This run uses the ASAP7 PDK with modified .lib files. The gates' delay, capacitance and power values were changed, so the results differ from those of the original ASAP7. The other PDK files (.lef, .gds, wire RC) are unchanged.

File: src/rtl/envelope_pkg.sv
// Envelope shaper shared definitions.
// State encoding and full-scale envelope derivation.
package envelope_pkg;

  typedef enum logic [2:0] {
    ST_IDLE    = 3'd0,
    ST_ATTACK  = 3'd1,
    ST_DECAY   = 3'd2,
    ST_SUSTAIN = 3'd3,
    ST_RELEASE = 3'd4
  } env_state_e;

  // All-ones value of a w-bit unsigned envelope (unity gain).
  function automatic logic [31:0] env_max_f(input int unsigned w);
    return (32'd1 << w) - 32'd1;
  endfunction

endpackage

File: src/rtl/edge_sync.sv
// Two-flop synchroniser with rising-edge detector.
// No edge is reported until the chain holds post-reset samples.
module edge_sync (
  input  logic clk,
  input  logic reset,
  input  logic async_in,
  output logic tick
);

  logic       sync1_q, sync1_d;
  logic       sync2_q, sync2_d;
  logic       prev_q, prev_d;
  logic [2:0] fill_q, fill_d;

  // Shift the input through the chain; fill marks valid stages.
  always_comb begin
    sync1_d = async_in;
    sync2_d = sync1_q;
    prev_d  = sync2_q;
    fill_d  = {fill_q[1:0], 1'b1};
  end

  // Chain registers.
  always_ff @(posedge clk or posedge reset) begin
    if (reset) begin
      sync1_q <= 1'b0;
      sync2_q <= 1'b0;
      prev_q  <= 1'b0;
      fill_q  <= '0;
    end else begin
      sync1_q <= sync1_d;
      sync2_q <= sync2_d;
      prev_q  <= prev_d;
      fill_q  <= fill_d;
    end
  end

  assign tick = sync2_q & ~prev_q & fill_q[2];

endmodule

File: src/rtl/envelope_shaper.sv
// ADSR envelope generator and sample multiplier.
// Envelope steps once per lrclk tick; output latency is two clocks.
module envelope_shaper
  import envelope_pkg::*;
#(
  parameter int BITSIZE = 24,
  parameter int ENVSIZE = 16
) (
  input  logic               clk,
  input  logic               reset,
  input  logic               lrclk,
  input  logic               gate,
  input  logic [BITSIZE-1:0] in_sample,
  input  logic [ENVSIZE-1:0] attack_step,
  input  logic [ENVSIZE-1:0] decay_step,
  input  logic [ENVSIZE-1:0] release_step,
  input  logic [ENVSIZE-1:0] sustain_level,
  output logic [BITSIZE-1:0] out_sample,
  output logic               out_valid,
  output logic [ENVSIZE-1:0] env_level,
  output logic               busy
);

  localparam int PW = BITSIZE + ENVSIZE + 1;
  localparam logic [ENVSIZE-1:0] ENV_MAX =
    ENVSIZE'(env_max_f(ENVSIZE));
  localparam logic [ENVSIZE:0] ENV_MAX_X = {1'b0, ENV_MAX};

  env_state_e             state_q, state_d;
  logic [ENVSIZE-1:0]     env_q, env_d;
  logic signed [PW-1:0]   prod_q, prod_d;
  logic                   pv_q, pv_d;
  logic [BITSIZE-1:0]     out_q, out_d;
  logic                   ov_q, ov_d;
  logic                   tick;
  logic [ENVSIZE:0]       up, dn_dec, dn_rel;

  edge_sync u_sync (
    .clk      (clk),
    .reset    (reset),
    .async_in (lrclk),
    .tick     (tick)
  );

  // Widened step arithmetic so saturation never wraps.
  always_comb begin
    up     = {1'b0, env_q} + {1'b0, attack_step};
    dn_dec = {1'b0, env_q} - {1'b0, decay_step};
    dn_rel = {1'b0, env_q} - {1'b0, release_step};
  end

  // Next state and envelope; gate changes win over rate moves.
  always_comb begin
    state_d = state_q;
    env_d   = env_q;
    if (tick) begin
      unique case (state_q)
        ST_IDLE: begin
          if (gate) state_d = ST_ATTACK;
        end
        ST_ATTACK: begin
          if (!gate) begin
            state_d = ST_RELEASE;
          end else if (attack_step == '0 || up >= ENV_MAX_X) begin
            env_d   = ENV_MAX;
            state_d = ST_DECAY;
          end else begin
            env_d = up[ENVSIZE-1:0];
          end
        end
        ST_DECAY: begin
          if (!gate) begin
            state_d = ST_RELEASE;
          end else if (decay_step == '0 || env_q <= sustain_level ||
                       dn_dec[ENVSIZE] ||
                       dn_dec[ENVSIZE-1:0] <= sustain_level) begin
            env_d   = sustain_level;
            state_d = ST_SUSTAIN;
          end else begin
            env_d = dn_dec[ENVSIZE-1:0];
          end
        end
        ST_SUSTAIN: begin
          if (!gate) state_d = ST_RELEASE;
          else       env_d   = sustain_level;
        end
        ST_RELEASE: begin
          if (gate) begin
            state_d = ST_ATTACK;
          end else if (release_step == '0 || dn_rel[ENVSIZE] ||
                       dn_rel[ENVSIZE-1:0] == '0) begin
            env_d   = '0;
            state_d = ST_IDLE;
          end else begin
            env_d = dn_rel[ENVSIZE-1:0];
          end
        end
        default: begin
          state_d = ST_IDLE;
          env_d   = '0;
        end
      endcase
    end
  end

  // Multiply with the updated envelope, then scale and truncate.
  always_comb begin
    prod_d = tick
      ? PW'($signed(in_sample)) * PW'($signed({1'b0, env_d}))
      : prod_q;
    pv_d   = tick;
    out_d  = pv_q ? BITSIZE'(prod_q >>> ENVSIZE) : out_q;
    ov_d   = pv_q;
  end

  // State, envelope and pipeline registers.
  always_ff @(posedge clk or posedge reset) begin
    if (reset) begin
      state_q <= ST_IDLE;
      env_q   <= '0;
      prod_q  <= '0;
      pv_q    <= 1'b0;
      out_q   <= '0;
      ov_q    <= 1'b0;
    end else begin
      state_q <= state_d;
      env_q   <= env_d;
      prod_q  <= prod_d;
      pv_q    <= pv_d;
      out_q   <= out_d;
      ov_q    <= ov_d;
    end
  end

  // Output decode.
  always_comb begin
    busy       = (state_q != ST_IDLE);
    env_level  = env_q;
    out_sample = out_q;
    out_valid  = ov_q;
  end

endmodule

File: config.mk
export PLATFORM = asap7
export DESIGN_NAME = envelope_shaper
export DESIGN_NICKNAME = d
export VERILOG_FILES = /design/src/rtl/envelope_pkg.sv /design/src/rtl/edge_sync.sv /design/src/rtl/envelope_shaper.sv
export SDC_FILE = /design/constraint.sdc
export NUM_CORES = 1
export LEC_CHECK = 0
export ABC_AREA = 1
export BC_NLDM_LIB_FILES = /design/modified/asap7sc7p5t_AO_RVT_FF_nldm_211120.lib /design/modified/asap7sc7p5t_INVBUF_RVT_FF_nldm_220122.lib /design/modified/asap7sc7p5t_OA_RVT_FF_nldm_211120.lib /design/modified/asap7sc7p5t_SIMPLE_RVT_FF_nldm_211120.lib /design/modified/asap7sc7p5t_SEQ_RVT_FF_nldm_220123.lib
export BUFFER_PORTS_ARGS = -buffer_cell BUFx2_ASAP7_75t_R
export CAP_MARGIN = 20
export CORE_ASPECT_RATIO = 0.5
export CORE_MARGIN = 2
export CORE_UTILIZATION = 58
export CORNER = BC
export CTS_BUF_LIST = BUFx16f_ASAP7_75t_R
export DETAILED_ROUTE_END_ITERATION = 10
export GPL_TIMING_DRIVEN = 0
export PLACE_DENSITY_LB_ADDON = 0.25
export SLEW_MARGIN = 40
export SYNTH_ARGS = -nofsm -noshare
export SYNTH_HDL_FRONTEND = slang
export SYNTH_SLANG_ARGS = --single-unit
File: constraint.sdc
# times in ps, capacitances in fF
create_clock -name clk -period 630 [get_ports clk]
set_clock_uncertainty 10 [all_clocks]
set_input_delay 126 -clock clk [delete_from_list [all_inputs] [get_ports clk]]
set_output_delay 126 -clock clk [all_outputs]
set_load 1 [all_outputs]
File: asap7_excerpts/config.mk
# Some lines of asap7/config.mk
# A value set with ?= is a default, which the design's own settings replace.
export DONT_USE_CELLS          = *x1p*_ASAP7* *xp*_ASAP7*
export DONT_USE_CELLS          += SDF* ICG*
export MIN_ROUTING_LAYER       ?= M2
export MIN_CLK_ROUTING_LAYER   ?= M4
export MAX_ROUTING_LAYER       ?= M7
File: asap7_excerpts/tech.lef
# Some lines of asap7/lef/asap7_tech_1x_201209.lef
LAYER M1
  TYPE ROUTING ;
  DIRECTION VERTICAL ;
  PITCH 0.036 ;
  WIDTH 0.018 ;
END M1
LAYER M2
  TYPE ROUTING ;
  DIRECTION HORIZONTAL ;
  WIDTH 0.018 ;
  PITCH 0.045 0.036 ;
END M2
LAYER M3
  TYPE ROUTING ;
  DIRECTION VERTICAL ;
  PITCH 0.036 ;
  WIDTH 0.018 ;
END M3
LAYER M4
  TYPE ROUTING ;
  DIRECTION HORIZONTAL ;
  PITCH 0.048 ;
  WIDTH 0.024 ;
END M4
LAYER M5
  TYPE ROUTING ;
  DIRECTION VERTICAL ;
  PITCH 0.048 ;
  WIDTH 0.024 ;
END M5
LAYER M6
  TYPE ROUTING ;
  DIRECTION HORIZONTAL ;
  PITCH 0.064 ;
  WIDTH 0.032 ;
END M6
LAYER M7
  TYPE ROUTING ;
  DIRECTION VERTICAL ;
  PITCH 0.064 ;
  WIDTH 0.032 ;
  TYPE ROUTING ;
  DIRECTION VERTICAL ;
END M7
# Some lines of asap7/lef/asap7sc7p5t_28_R_1x_220121a.lef
SITE asap7sc7p5t
  CLASS CORE ;
  SIZE 0.054 BY 0.270 ;
END asap7sc7p5t
File: asap7_excerpts/setRC.tcl
# Some lines of asap7/setRC.tcl
# Resistance in kohm and capacitance in fF, per um of wire. Final timing uses extracted values instead.
set_layer_rc -layer M2 -resistance 4.62311E-02 -capacitance 1.84542E-01
set_layer_rc -layer M3 -resistance 3.63251E-02 -capacitance 1.53955E-01
set_layer_rc -layer M4 -resistance 2.03083E-02 -capacitance 1.89434E-01
set_layer_rc -layer M5 -resistance 1.93005E-02 -capacitance 1.71593E-01
set_layer_rc -layer M6 -resistance 1.18619E-02 -capacitance 1.76146E-01
set_layer_rc -layer M7 -resistance 1.25311E-02 -capacitance 1.47030E-01
set_wire_rc -signal -resistance 3.23151E-02 -capacitance 1.73323E-01
set_wire_rc -clock -resistance 5.13971E-02 -capacitance 1.44549E-01
File: asap7_excerpts/modified/cells.lib
/* Modified .lib (not the original ASAP7 values) */
/* An excerpt, not the whole library; the values are the modified ones that the flow read. Cells:
   for some kinds of gate, the type with the most instances after synthesis. It also covers part of
   the worst setup path after synthesis. Some of that path's arcs have their delay table, with only
   the index points near the path's slews and loads. Of an arc's conditions, only those that set its
   delay on the path are kept. The other tables are samples, cut to their first index points. Units
   and nominal conditions, the same in each file, are given once. Other cells, attributes and tables
   are omitted. */
/* /design/modified/asap7sc7p5t_AO_RVT_FF_nldm_211120.lib (modified) */
library (asap7sc7p5t_AO_RVT_FF_nldm_211120) {
  delay_model : table_lookup;
  capacitive_load_unit (1,ff);
  leakage_power_unit : "1pW";
  time_unit : "1ps";
  voltage_unit : "1V";
  nom_voltage : 0.77;
  lu_table_template (delay_template_7x7_x1) {
    variable_1 : input_net_transition;
    variable_2 : total_output_net_capacitance;
  }
  cell (AO21x1_ASAP7_75t_R) {
    area : 0.08748;
    leakage_power () {
      value : 81.1949;
    }
    pin (Y) {
      direction : output;
      function : "(A1 * A2) + (B)";
      timing () {
        related_pin : "A1";
        timing_sense : positive_unate;
        timing_type : combinational;
        cell_rise (delay_template_7x7_x1) {
          index_1 ("5, 10, 20");
          index_2 ("0.72, 1.44");
          values ( \
            "11.075, 13.118", \
            "11.8635, 13.91", \
            "13.1692, 15.253" \
          );
        }
      }
    }
    pin (A1) {
      direction : input;
      capacitance : 0.613808;
    }
    pin (A2) {
      direction : input;
      capacitance : 0.627831;
    }
    pin (B) {
      direction : input;
      capacitance : 0.628118;
    }
  }
}
/* /design/modified/asap7sc7p5t_INVBUF_RVT_FF_nldm_220122.lib (modified) */
library (asap7sc7p5t_INVBUF_RVT_FF_nldm_211120) {
  lu_table_template (delay_template_7x7_x1) {
    variable_1 : input_net_transition;
    variable_2 : total_output_net_capacitance;
  }
  power_lut_template (power_template_7x7_x1) {
    variable_1 : input_transition_time;
    variable_2 : total_output_net_capacitance;
  }
  cell (BUFx2_ASAP7_75t_R) {
    area : 0.0729;
    leakage_power () {
      value : 106.114;
    }
    pin (Y) {
      direction : output;
      function : "A";
      timing () {
        related_pin : "A";
        timing_sense : positive_unate;
        timing_type : combinational;
        cell_rise (delay_template_7x7_x1) {
          index_1 ("5, 10");
          index_2 ("1.44, 2.88, 5.76");
          values ( \
            "11.5497, 13.6312, 17.3222", \
            "12.9375, 15.0137, 18.7069" \
          );
        }
      }
    }
    pin (A) {
      direction : input;
      capacitance : 0.438552;
    }
  }
  cell (INVx1_ASAP7_75t_R) {
    area : 0.04374;
    leakage_power () {
      value : 31.9639;
    }
    pin (Y) {
      direction : output;
      function : "!A";
      timing () {
        related_pin : "A";
        timing_sense : negative_unate;
        timing_type : combinational;
        cell_rise (delay_template_7x7_x1) {
          index_1 ("5, 10, 20");
          index_2 ("0.72, 1.44, 2.88");
          values ( \
            "4.16993, 5.75549, 8.86027", \
            "5.35659, 7.10565, 10.1964", \
            "7.03594, 9.35923, 13.0202" \
          );
        }
      }
      internal_power () {
        related_pin : "A";
        rise_power (power_template_7x7_x1) {
          index_1 ("5, 10, 20");
          index_2 ("0.72, 1.44, 2.88");
          values ( \
            "0.143625, 0.14792, 0.151445", \
            "0.138286, 0.140871, 0.143488", \
            "0.140151, 0.141161, 0.142004" \
          );
        }
      }
    }
    pin (A) {
      direction : input;
      capacitance : 0.752088;
    }
  }
}
/* /design/modified/asap7sc7p5t_OA_RVT_FF_nldm_211120.lib (modified) */
library (asap7sc7p5t_OA_RVT_FF_nldm_211120) {
  lu_table_template (delay_template_7x7_x1) {
    variable_1 : input_net_transition;
    variable_2 : total_output_net_capacitance;
  }
  cell (OA21x2_ASAP7_75t_R) {
    area : 0.10206;
    pin (Y) {
      direction : output;
      function : "(A1 * B) + (A2 * B)";
      timing () {
        related_pin : "B";
        timing_sense : positive_unate;
        timing_type : combinational;
        when : "(A1 * !A2)";
        cell_rise (delay_template_7x7_x1) {
          index_1 ("5, 10, 20");
          index_2 ("1.44, 2.88");
          values ( \
            "9.73236, 11.2629", \
            "10.2832, 11.8128", \
            "11.359, 12.8864" \
          );
        }
      }
    }
    pin (A1) {
      direction : input;
      capacitance : 0.649275;
    }
    pin (A2) {
      direction : input;
      capacitance : 0.680915;
    }
    pin (B) {
      direction : input;
      capacitance : 0.668137;
    }
  }
  cell (OAI21x1_ASAP7_75t_R) {
    area : 0.11664;
    leakage_power () {
      value : 76.9227;
    }
    pin (Y) {
      direction : output;
      function : "(!A1 * !A2) + (!B)";
    }
    pin (A1) {
      direction : input;
      capacitance : 1.30117;
    }
    pin (A2) {
      direction : input;
      capacitance : 1.13287;
    }
    pin (B) {
      direction : input;
      capacitance : 1.44783;
    }
  }
}
/* /design/modified/asap7sc7p5t_SIMPLE_RVT_FF_nldm_211120.lib (modified) */
library (asap7sc7p5t_SIMPLE_RVT_FF_nldm_250407) {
  lu_table_template (delay_template_7x7) {
    variable_1 : input_net_transition;
    variable_2 : total_output_net_capacitance;
  }
  power_lut_template (power_template_7x7) {
    variable_1 : input_transition_time;
    variable_2 : total_output_net_capacitance;
  }
  cell (AND2x2_ASAP7_75t_R) {
    area : 0.08748;
    cell_leakage_power : 106.012;
    leakage_power () {
      value : 106.012;
    }
    pin (Y) {
      direction : output;
      function : "(A * B)";
      timing () {
        related_pin : "A";
        timing_sense : positive_unate;
        timing_type : combinational;
        cell_fall (delay_template_7x7) {
          index_1 ("5, 10, 20");
          index_2 ("1.44, 2.88, 5.76");
          values ( \
            "8.57756, 9.88616, 12.1106", \
            "9.56408, 10.8727, 13.0998", \
            "11.4931, 12.8024, 15.0319" \
          );
        }
      }
    }
    pin (A) {
      direction : input;
      capacitance : 0.531595;
    }
    pin (B) {
      direction : input;
      capacitance : 0.54239;
    }
  }
  cell (FAx1_ASAP7_75t_R) {
    area : 0.20412;
    cell_leakage_power : 119.253;
    leakage_power () {
      value : 119.253;
    }
    pin (CON) {
      direction : output;
      function : "(!A * !B) + (!A * !CI) + (!B * !CI)";
      timing () {
        related_pin : "CI";
        timing_sense : negative_unate;
        timing_type : combinational;
        when : "(A * !B)";
        cell_fall (delay_template_7x7) {
          index_1 ("10, 20");
          index_2 ("0.72, 1.44, 2.88");
          values ( \
            "6.71684, 8.37135, 11.5992", \
            "8.28641, 9.99319, 13.2298" \
          );
        }
      }
      internal_power () {
        related_pin : "CI";
        rise_power (power_template_7x7) {
          index_1 ("5, 10");
          index_2 ("0.72, 1.44");
          values ( \
            "0.33264, 0.334931", \
            "0.327744, 0.331337" \
          );
        }
      }
    }
    pin (SN) {
      direction : output;
      function : "(A * B * !CI) + (A * !B * CI) + (!A * B * CI) + (!A * !B * !CI)";
    }
    pin (A) {
      direction : input;
      capacitance : 2.22718;
    }
    pin (B) {
      direction : input;
      capacitance : 2.44376;
    }
    pin (CI) {
      direction : input;
      capacitance : 1.79991;
    }
  }
  cell (NAND2x1_ASAP7_75t_R) {
    area : 0.08748;
    cell_leakage_power : 104.423;
    leakage_power () {
      value : 104.423;
    }
    pin (Y) {
      direction : output;
      function : "(!A) + (!B)";
      timing () {
        related_pin : "B";
        timing_sense : negative_unate;
        timing_type : combinational;
        cell_fall (delay_template_7x7) {
          index_1 ("5, 10");
          index_2 ("0.72, 1.44, 2.88");
          values ( \
            "2.84459, 3.7014, 5.3574", \
            "3.48018, 4.50624, 6.19718" \
          );
        }
      }
    }
    pin (A) {
      direction : input;
      capacitance : 1.04661;
    }
    pin (B) {
      direction : input;
      capacitance : 1.04813;
    }
  }
  cell (NOR2x1_ASAP7_75t_R) {
    area : 0.08748;
    cell_leakage_power : 48.6253;
    leakage_power () {
      value : 48.6253;
    }
    pin (Y) {
      direction : output;
      function : "(!A * !B)";
      internal_power () {
        related_pin : "B";
        rise_power (power_template_7x7) {
          index_1 ("5, 10");
          index_2 ("0.72, 1.44, 2.88");
          values ( \
            "0.431255, 0.441221, 0.449237", \
            "0.420174, 0.428439, 0.439331" \
          );
        }
      }
    }
    pin (A) {
      direction : input;
      capacitance : 1.03497;
    }
    pin (B) {
      direction : input;
      capacitance : 1.04898;
    }
  }
  cell (NOR2x2_ASAP7_75t_R) {
    area : 0.1458;
    pin (Y) {
      direction : output;
      function : "(!A * !B)";
      timing () {
        related_pin : "B";
        timing_sense : negative_unate;
        timing_type : combinational;
        cell_rise (delay_template_7x7) {
          index_1 ("5, 10, 20");
          index_2 ("2.88, 5.76");
          values ( \
            "4.11545, 6.05753", \
            "4.88555, 6.83609", \
            "6.13943, 8.4354" \
          );
        }
      }
    }
    pin (A) {
      direction : input;
      capacitance : 2.00289;
    }
    pin (B) {
      direction : input;
      capacitance : 2.11525;
    }
  }
  cell (OR2x2_ASAP7_75t_R) {
    area : 0.08748;
    cell_leakage_power : 123.887;
    leakage_power () {
      value : 123.887;
    }
    pin (Y) {
      direction : output;
      function : "(A) + (B)";
      timing () {
        related_pin : "A";
        timing_sense : positive_unate;
        timing_type : combinational;
        cell_rise (delay_template_7x7) {
          index_1 ("5, 10, 20");
          index_2 ("1.44, 2.88, 5.76");
          values ( \
            "7.28469, 8.48589, 10.6035", \
            "8.08064, 9.27874, 11.4002", \
            "9.58081, 10.7789, 12.8947" \
          );
        }
      }
    }
    pin (A) {
      direction : input;
      capacitance : 0.637272;
    }
    pin (B) {
      direction : input;
      capacitance : 0.634967;
    }
  }
  cell (TIEHIx1_ASAP7_75t_R) {
    area : 0.04374;
    cell_leakage_power : 1.26268;
    leakage_power () {
      value : 1.26268;
    }
    pin (H) {
      direction : output;
      function : "1";
    }
  }
  cell (XOR2x2_ASAP7_75t_R) {
    area : 0.16038;
    cell_leakage_power : 146.68;
    leakage_power () {
      value : 146.68;
    }
    pin (Y) {
      direction : output;
      function : "(A * !B) + (!A * B)";
      timing () {
        related_pin : "A";
        timing_sense : positive_unate;
        timing_type : combinational;
        when : "!B";
        cell_fall (delay_template_7x7) {
          index_1 ("5, 10, 20");
          index_2 ("2.88, 5.76, 11.52");
          values ( \
            "17.2745, 20.7065, 26.6692", \
            "18.5166, 21.9471, 27.9162", \
            "21.0863, 24.5145, 30.4796" \
          );
        }
      }
    }
    pin (A) {
      direction : input;
      capacitance : 0.946035;
    }
    pin (B) {
      direction : input;
      capacitance : 1.02765;
    }
  }
}
/* /design/modified/asap7sc7p5t_SEQ_RVT_FF_nldm_220123.lib (modified) */
library (asap7sc7p5t_SEQ_RVT_FF_nldm_220123) {
  lu_table_template (delay_template_7x7) {
    variable_1 : input_net_transition;
    variable_2 : total_output_net_capacitance;
  }
  cell (DFFASRHQNx1_ASAP7_75t_R) {
    area : 0.37908;
    leakage_power () {
      value : 181.137;
    }
    pin (QN) {
      direction : output;
      function : "IQN";
      timing () {
        related_pin : "CLK";
        timing_sense : non_unate;
        timing_type : rising_edge;
        cell_rise (delay_template_7x7) {
          index_1 ("5, 10, 20");
          index_2 ("0.72, 1.44, 2.88");
          values ( \
            "19.5803, 21.4522, 24.5419", \
            "20.3833, 22.2605, 25.3517", \
            "21.8184, 23.6959, 26.7868" \
          );
        }
      }
    }
    pin (CLK) {
      direction : input;
      capacitance : 0.372332;
    }
    pin (D) {
      direction : input;
      capacitance : 0.461337;
    }
    pin (RESETN) {
      direction : input;
      capacitance : 0.594153;
    }
    pin (SETN) {
      direction : input;
      capacitance : 0.8617;
    }
    ff (IQN,IQNN) {
      clear : "!SETN";
      clocked_on : "CLK";
      next_state : "!D";
      preset : "!RESETN";
    }
  }
}
# results with the modified .lib
==> The excerpt's cells in the synthesized netlist <==
{ "synth_cell_usage": {"columns": ["lib_cell", "n", "area_um2"], "rows": [
  ["INVx1", 826, 36.129],
  ["NOR2x1", 550, 48.114],
  ["AND2x2", 375, 32.805],
  ["FAx1", 345, 70.421],
  ["NAND2x1", 159, 13.909],
  ["XOR2x2", 112, 17.963],
  ["OAI21x1", 106, 12.364],
  ["AO21x1", 92, 8.048],
  ["BUFx2", 90, 6.561],
  ["OA21x2", 81, 8.267],
  ["DFFASRHQNx1", 75, 28.431],
  ["OR2x2", 32, 2.799],
  ["NOR2x2", 27, 3.937],
  ["TIEHIx1", 1, 0.044],
  ["types not in the excerpt (34)", 369, 49.674],
  ["total", 3240, 339.466]
]} }

==> Slew, load and delay along the worst setup path after synthesis <==
Ideal clock, no wire load.
{ "synth_path_start": {"path_kind": "input to register", "port_arrival_ps": 126.0} }
{ "synth_path_arcs": {"columns": ["lib_cell", "arc", "edge_in_out", "in_slew_ps", "output_load_fF", "cell_delay_ps", "t_out_ps"], "rows": [
  ["NAND2x1", "B to Y", "rise to fall", 0.0, 1.80, 3.3, 129.3],
  ["INVx1", "A to Y", "fall to rise", 6.7, 1.80, 7.0, 136.3],
  ["FAx1", "CI to CON", "rise to fall", 10.3, 0.75, 6.8, 143.1],
  ["INVx1", "A to Y", "fall to rise", 12.0, 2.31, 9.5, 152.6],
  ["NOR3x1", "B to Y", "rise to fall", 13.4, 1.13, 6.0, 158.6],
  ["OAI21x1", "A2 to Y", "fall to rise", 7.6, 4.87, 11.3, 170.0],
  ["NOR3x1", "C to Y", "rise to fall", 20.1, 4.66, 12.2, 182.2],
  ["NOR2x2", "A to Y", "fall to rise", 16.7, 4.21, 6.7, 188.9],
  ["NOR2x2", "B to Y", "rise to fall", 9.0, 4.83, 5.7, 194.6],
  ["NOR2x2", "B to Y", "fall to rise", 8.6, 3.73, 5.2, 199.9],
  ["NOR2x2", "B to Y", "rise to fall", 8.4, 3.85, 5.1, 204.9],
  ["NOR3x1", "A to Y", "fall to rise", 8.2, 2.12, 5.7, 210.7],
  ["(+27 left out)", null, null, null, null, null, null],
  ["FAx1", "CI to SN", "fall to fall", 18.6, 1.98, 24.9, 553.6],
  ["XOR2x2", "A to Y", "fall to fall", 19.6, 3.23, 21.4, 575.0],
  ["AND2x2", "A to Y", "fall to fall", 10.6, 1.27, 9.5, 584.6],
  ["AND2x2", "A to Y", "fall to fall", 4.0, 1.49, 8.4, 593.0],
  ["AND2x2", "A to Y", "fall to fall", 4.3, 1.29, 8.3, 601.3],
  ["INVx1", "A to Y", "fall to rise", 4.0, 0.68, 3.9, 605.1],
  ["OA21x2", "A2 to Y", "rise to rise", 4.7, 0.67, 8.3, 613.4],
  ["OA21x2", "B to Y", "rise to rise", 3.9, 2.74, 11.0, 624.4],
  ["OAI21x1", "B to Y", "rise to fall", 7.5, 1.05, 4.7, 629.1],
  ["NAND2x1", "B to Y", "fall to rise", 5.8, 1.05, 4.2, 633.3],
  ["NAND2x1", "B to Y", "rise to fall", 6.2, 1.13, 3.5, 636.8],
  ["OAI21x1", "A2 to Y", "fall to rise", 4.6, 0.46, 4.1, 640.9]
]} }
{ "synth_path_end": {"t_arrival_ps": 640.9, "required_ps": 612.2, "slack_ps": -28.7} }

# results with the modified .lib
==> metrics.txt <==
status=finished with violations; failing checks=setup timing; Placed Area=356 sq um; Mapped Cells=3240; Area Overhead vs Synth=10.9%; share of layout cells above drive strength 1=31.7%; DR vias=25322; Die X=38.2 um; setup TNS=-10.7 ps; Post-DRT Antenna Nets=0; Bufs on Longest Clock Path=2; final WL=8020 um; critical path type=primary input to flop; Worst-Skew Late Latency=31 ps; Final WS setup=-5.37 ps; DRT Pass-1 Iters=7; Syn Std Cell Area=339 sq um; Worst-path clk slew=7 ps; overall routing resource usage=11.7%; Crit path arrival time=647 ps; CP max stage delay=24 ps; Root Driver=BUFx16f; Setup crit start kind=primary input; I/O Buffers=118; Slew HR=50.0%; Clock Sinks=75; synth warn=1; post-synth top area share=20.7%; post-synthesis register bit count=75; post-synth top area cell=FAx1; die area=807 sq um; Hold Vio Cnt, Final=0; Final period util=101%; max-slew violation count=0; Synth area leaders=FAx1 (21%), NOR2x1 (14%), INVx1 (11%); Chip Height=21.1 um; gpl congestion=0.629; Hold-fix buffers, CTS=0; ANT cells=0; Initial DRC Count=645; critical path endpoint category=flop; Post-route DRC=0; Avg Vias per Cell=6.80; Worst Path Required=642 ps; Slew @ Worst Pin=160 ps; I/O pins=134; Post-Layout Inst Area=377 sq um; final net count=4001; H-tree depth=3; library cells used by synthesis=48; unrepaired setup endpoints after global routing=yes; CTS buffer count=9; fin util=65.9%; worst r2r src=env_level[1]; Max Cap Viol=0; detailed placement HPWL=6960 um; syn avg cell area=0.105 sq um; Critical Path Fanout Max=5; per-cell routed wire length=2.15 um; Achievable Freq=1570 MHz; first-pass GRT wire length=12300 um; num rows=62; Initial Util=59.4%; Hold Crit Class=flop to flop; Final min period=635 ps; post-synthesis sequential area ratio=8.38%; final global-route overflow total=0; Slowest-stage cell, CP=XOR2x2; Final Setup Violations=5; number of global-route vias before repair=23951; crit path from=decay_step[0]; CORE AREA=571 sq um; CTS tree=built; largest net degree at the start of global routing=76; Min-Delay Startpoint=u_sync.sync1_q
[worst paths after layout]
check / to / slack [ps] / cells after the start
worst max-delay path: prod_q[39] / -5 / 54
worst min-delay path: u_sync.prev_d / 7 / 1
worst max register to register: prod_q[39] / 55 / 53
worst min register to register: u_sync.prev_d / 7 / 1
max in group asynchronous: prod_q[27] / 450 / 2
min in group asynchronous: u_sync.fill_q[2] / 130 / 2
[worst max-delay path, delay by kind of cell]
kind                       cells  cell delay, ps
buffers and inverters         15             138
and+or+nand+nor               22             137
adders and majority gates      6              94
AOI/OAI and AO/OA              9              90
xor gates and xnor gates       2              44
[metrics by stage]
step,instances,hold slack [ps],setup WS [ps]
global route,3725,7.50,-26.5
floorplan,3315,6.77,-4.58
detailed placement,3589,7.07,-73.8
global placement,3589,6.92,-69.6
finish,3725,6.92,-5.37
CTS,3657,7.19,0.460
[Yosys cell counts, drive strengths merged]
library cell,n
AND2,379
AND3,20
AND4,2
AND5,2
AO21,92
AO22,3
AO221,4
AO32,13
AOI21,43
AOI211,2
AOI22,1
AOI221,3
BUF,113
DFFASRHQN,75
FA,345
INV,850
MAJ,21
NAND2,165
NAND3,14
NOR2,577
NOR3,97
OA21,81
OA211,9
OA22,7
OAI21,106
OAI22,1
OR2,32
OR3,4
OR4,18
OR5,8
TIEHI,1
XNOR2,31
XOR2,121
[cells in the final DEF (no fill, tap or decap), types with 5 or more instances in the layout]
cell type      n
AND2x2       361
AND2x4        18
AND3x1        19
AO21x1        86
AO21x2         6
AO32x1        13
AOI21x1       43
BUFx12f       11
BUFx16f       11
BUFx2        186
BUFx3        106
BUFx6f        43
DFFASRHQNx1   75
FAx1         345
INVx1        807
INVx2         38
INVx3          5
MAJx2         21
NAND2x1      156
NAND2x2        9
NAND3x1       13
NOR2x1       540
NOR2x2        37
NOR3x1        93
OA211x2        9
OA21x2        81
OA22x2         7
OAI21x1      106
OR2x2         32
OR4x1         18
OR5x1          8
TIEHIx1       76
XNOR2x1       10
XNOR2x2       21
XOR2x1         9
XOR2x2       112
[state kept, by name (all words and copies together) (netlist names)]
signal and cells:
u_sync.sync1_q 1, out_sample 24, ov_d 1, u_sync.prev_q 1, u_sync.fill_q 3, state_q 3
prod_q 24, u_sync.prev_d 1, env_level 16, out_valid 1
[cells by family (layout without fill, tap and decap cells)]
kind of cell               Yosys count  in the layout  share of synthesized area [%]
AOI/OAI and AO/OA                  365            365                           11.6
xor gates and xnor gates           152            152                           7.26
adders and majority gates          366            366                           21.6
buffers and inverters              963           1217                           13.8
DFF                                 75             75                           8.38
other                                1             76                         0.0129
and+or+nand+nor                   1318           1318                           37.3
[layer usage]
metal  routed length, um  part of all wire [%]  GRT usage, %
M2                  2430                    30          26.1
M3                  4190                    52          25.7
M4                  1160                    14          2.26
M5                   235                   2.9          2.15
M6                     0                     0        0.0373
M7                     0                     0        0.0276
[what timing repair did]
item                                    in CTS  in global routing
pin swaps                                   50                152
setup buffers                               54                 65
gates cloned                                 1                  4
resized for setup                           55                 72
endpoints found under the setup margin      24                 24
[area by class of cell]
cell class | count | area [sq um]
clock inverters | 5 | 0.423
multi-input cells | 2201 | 266
inverters | 850 | 37.9
repair buffers | 242 | 21.5
plain buffers | 109 | 11.1
tie cells | 76 | 3.32
clock buffers | 11 | 3.53
fillers | 3167 | 195
well taps | 156 | 4.55
flip-flops and latches | 75 | 28.4
Power is left out: the tool's default activity adds up to more than one toggle a clock period on the data nets, which glitch-free logic cannot reach.
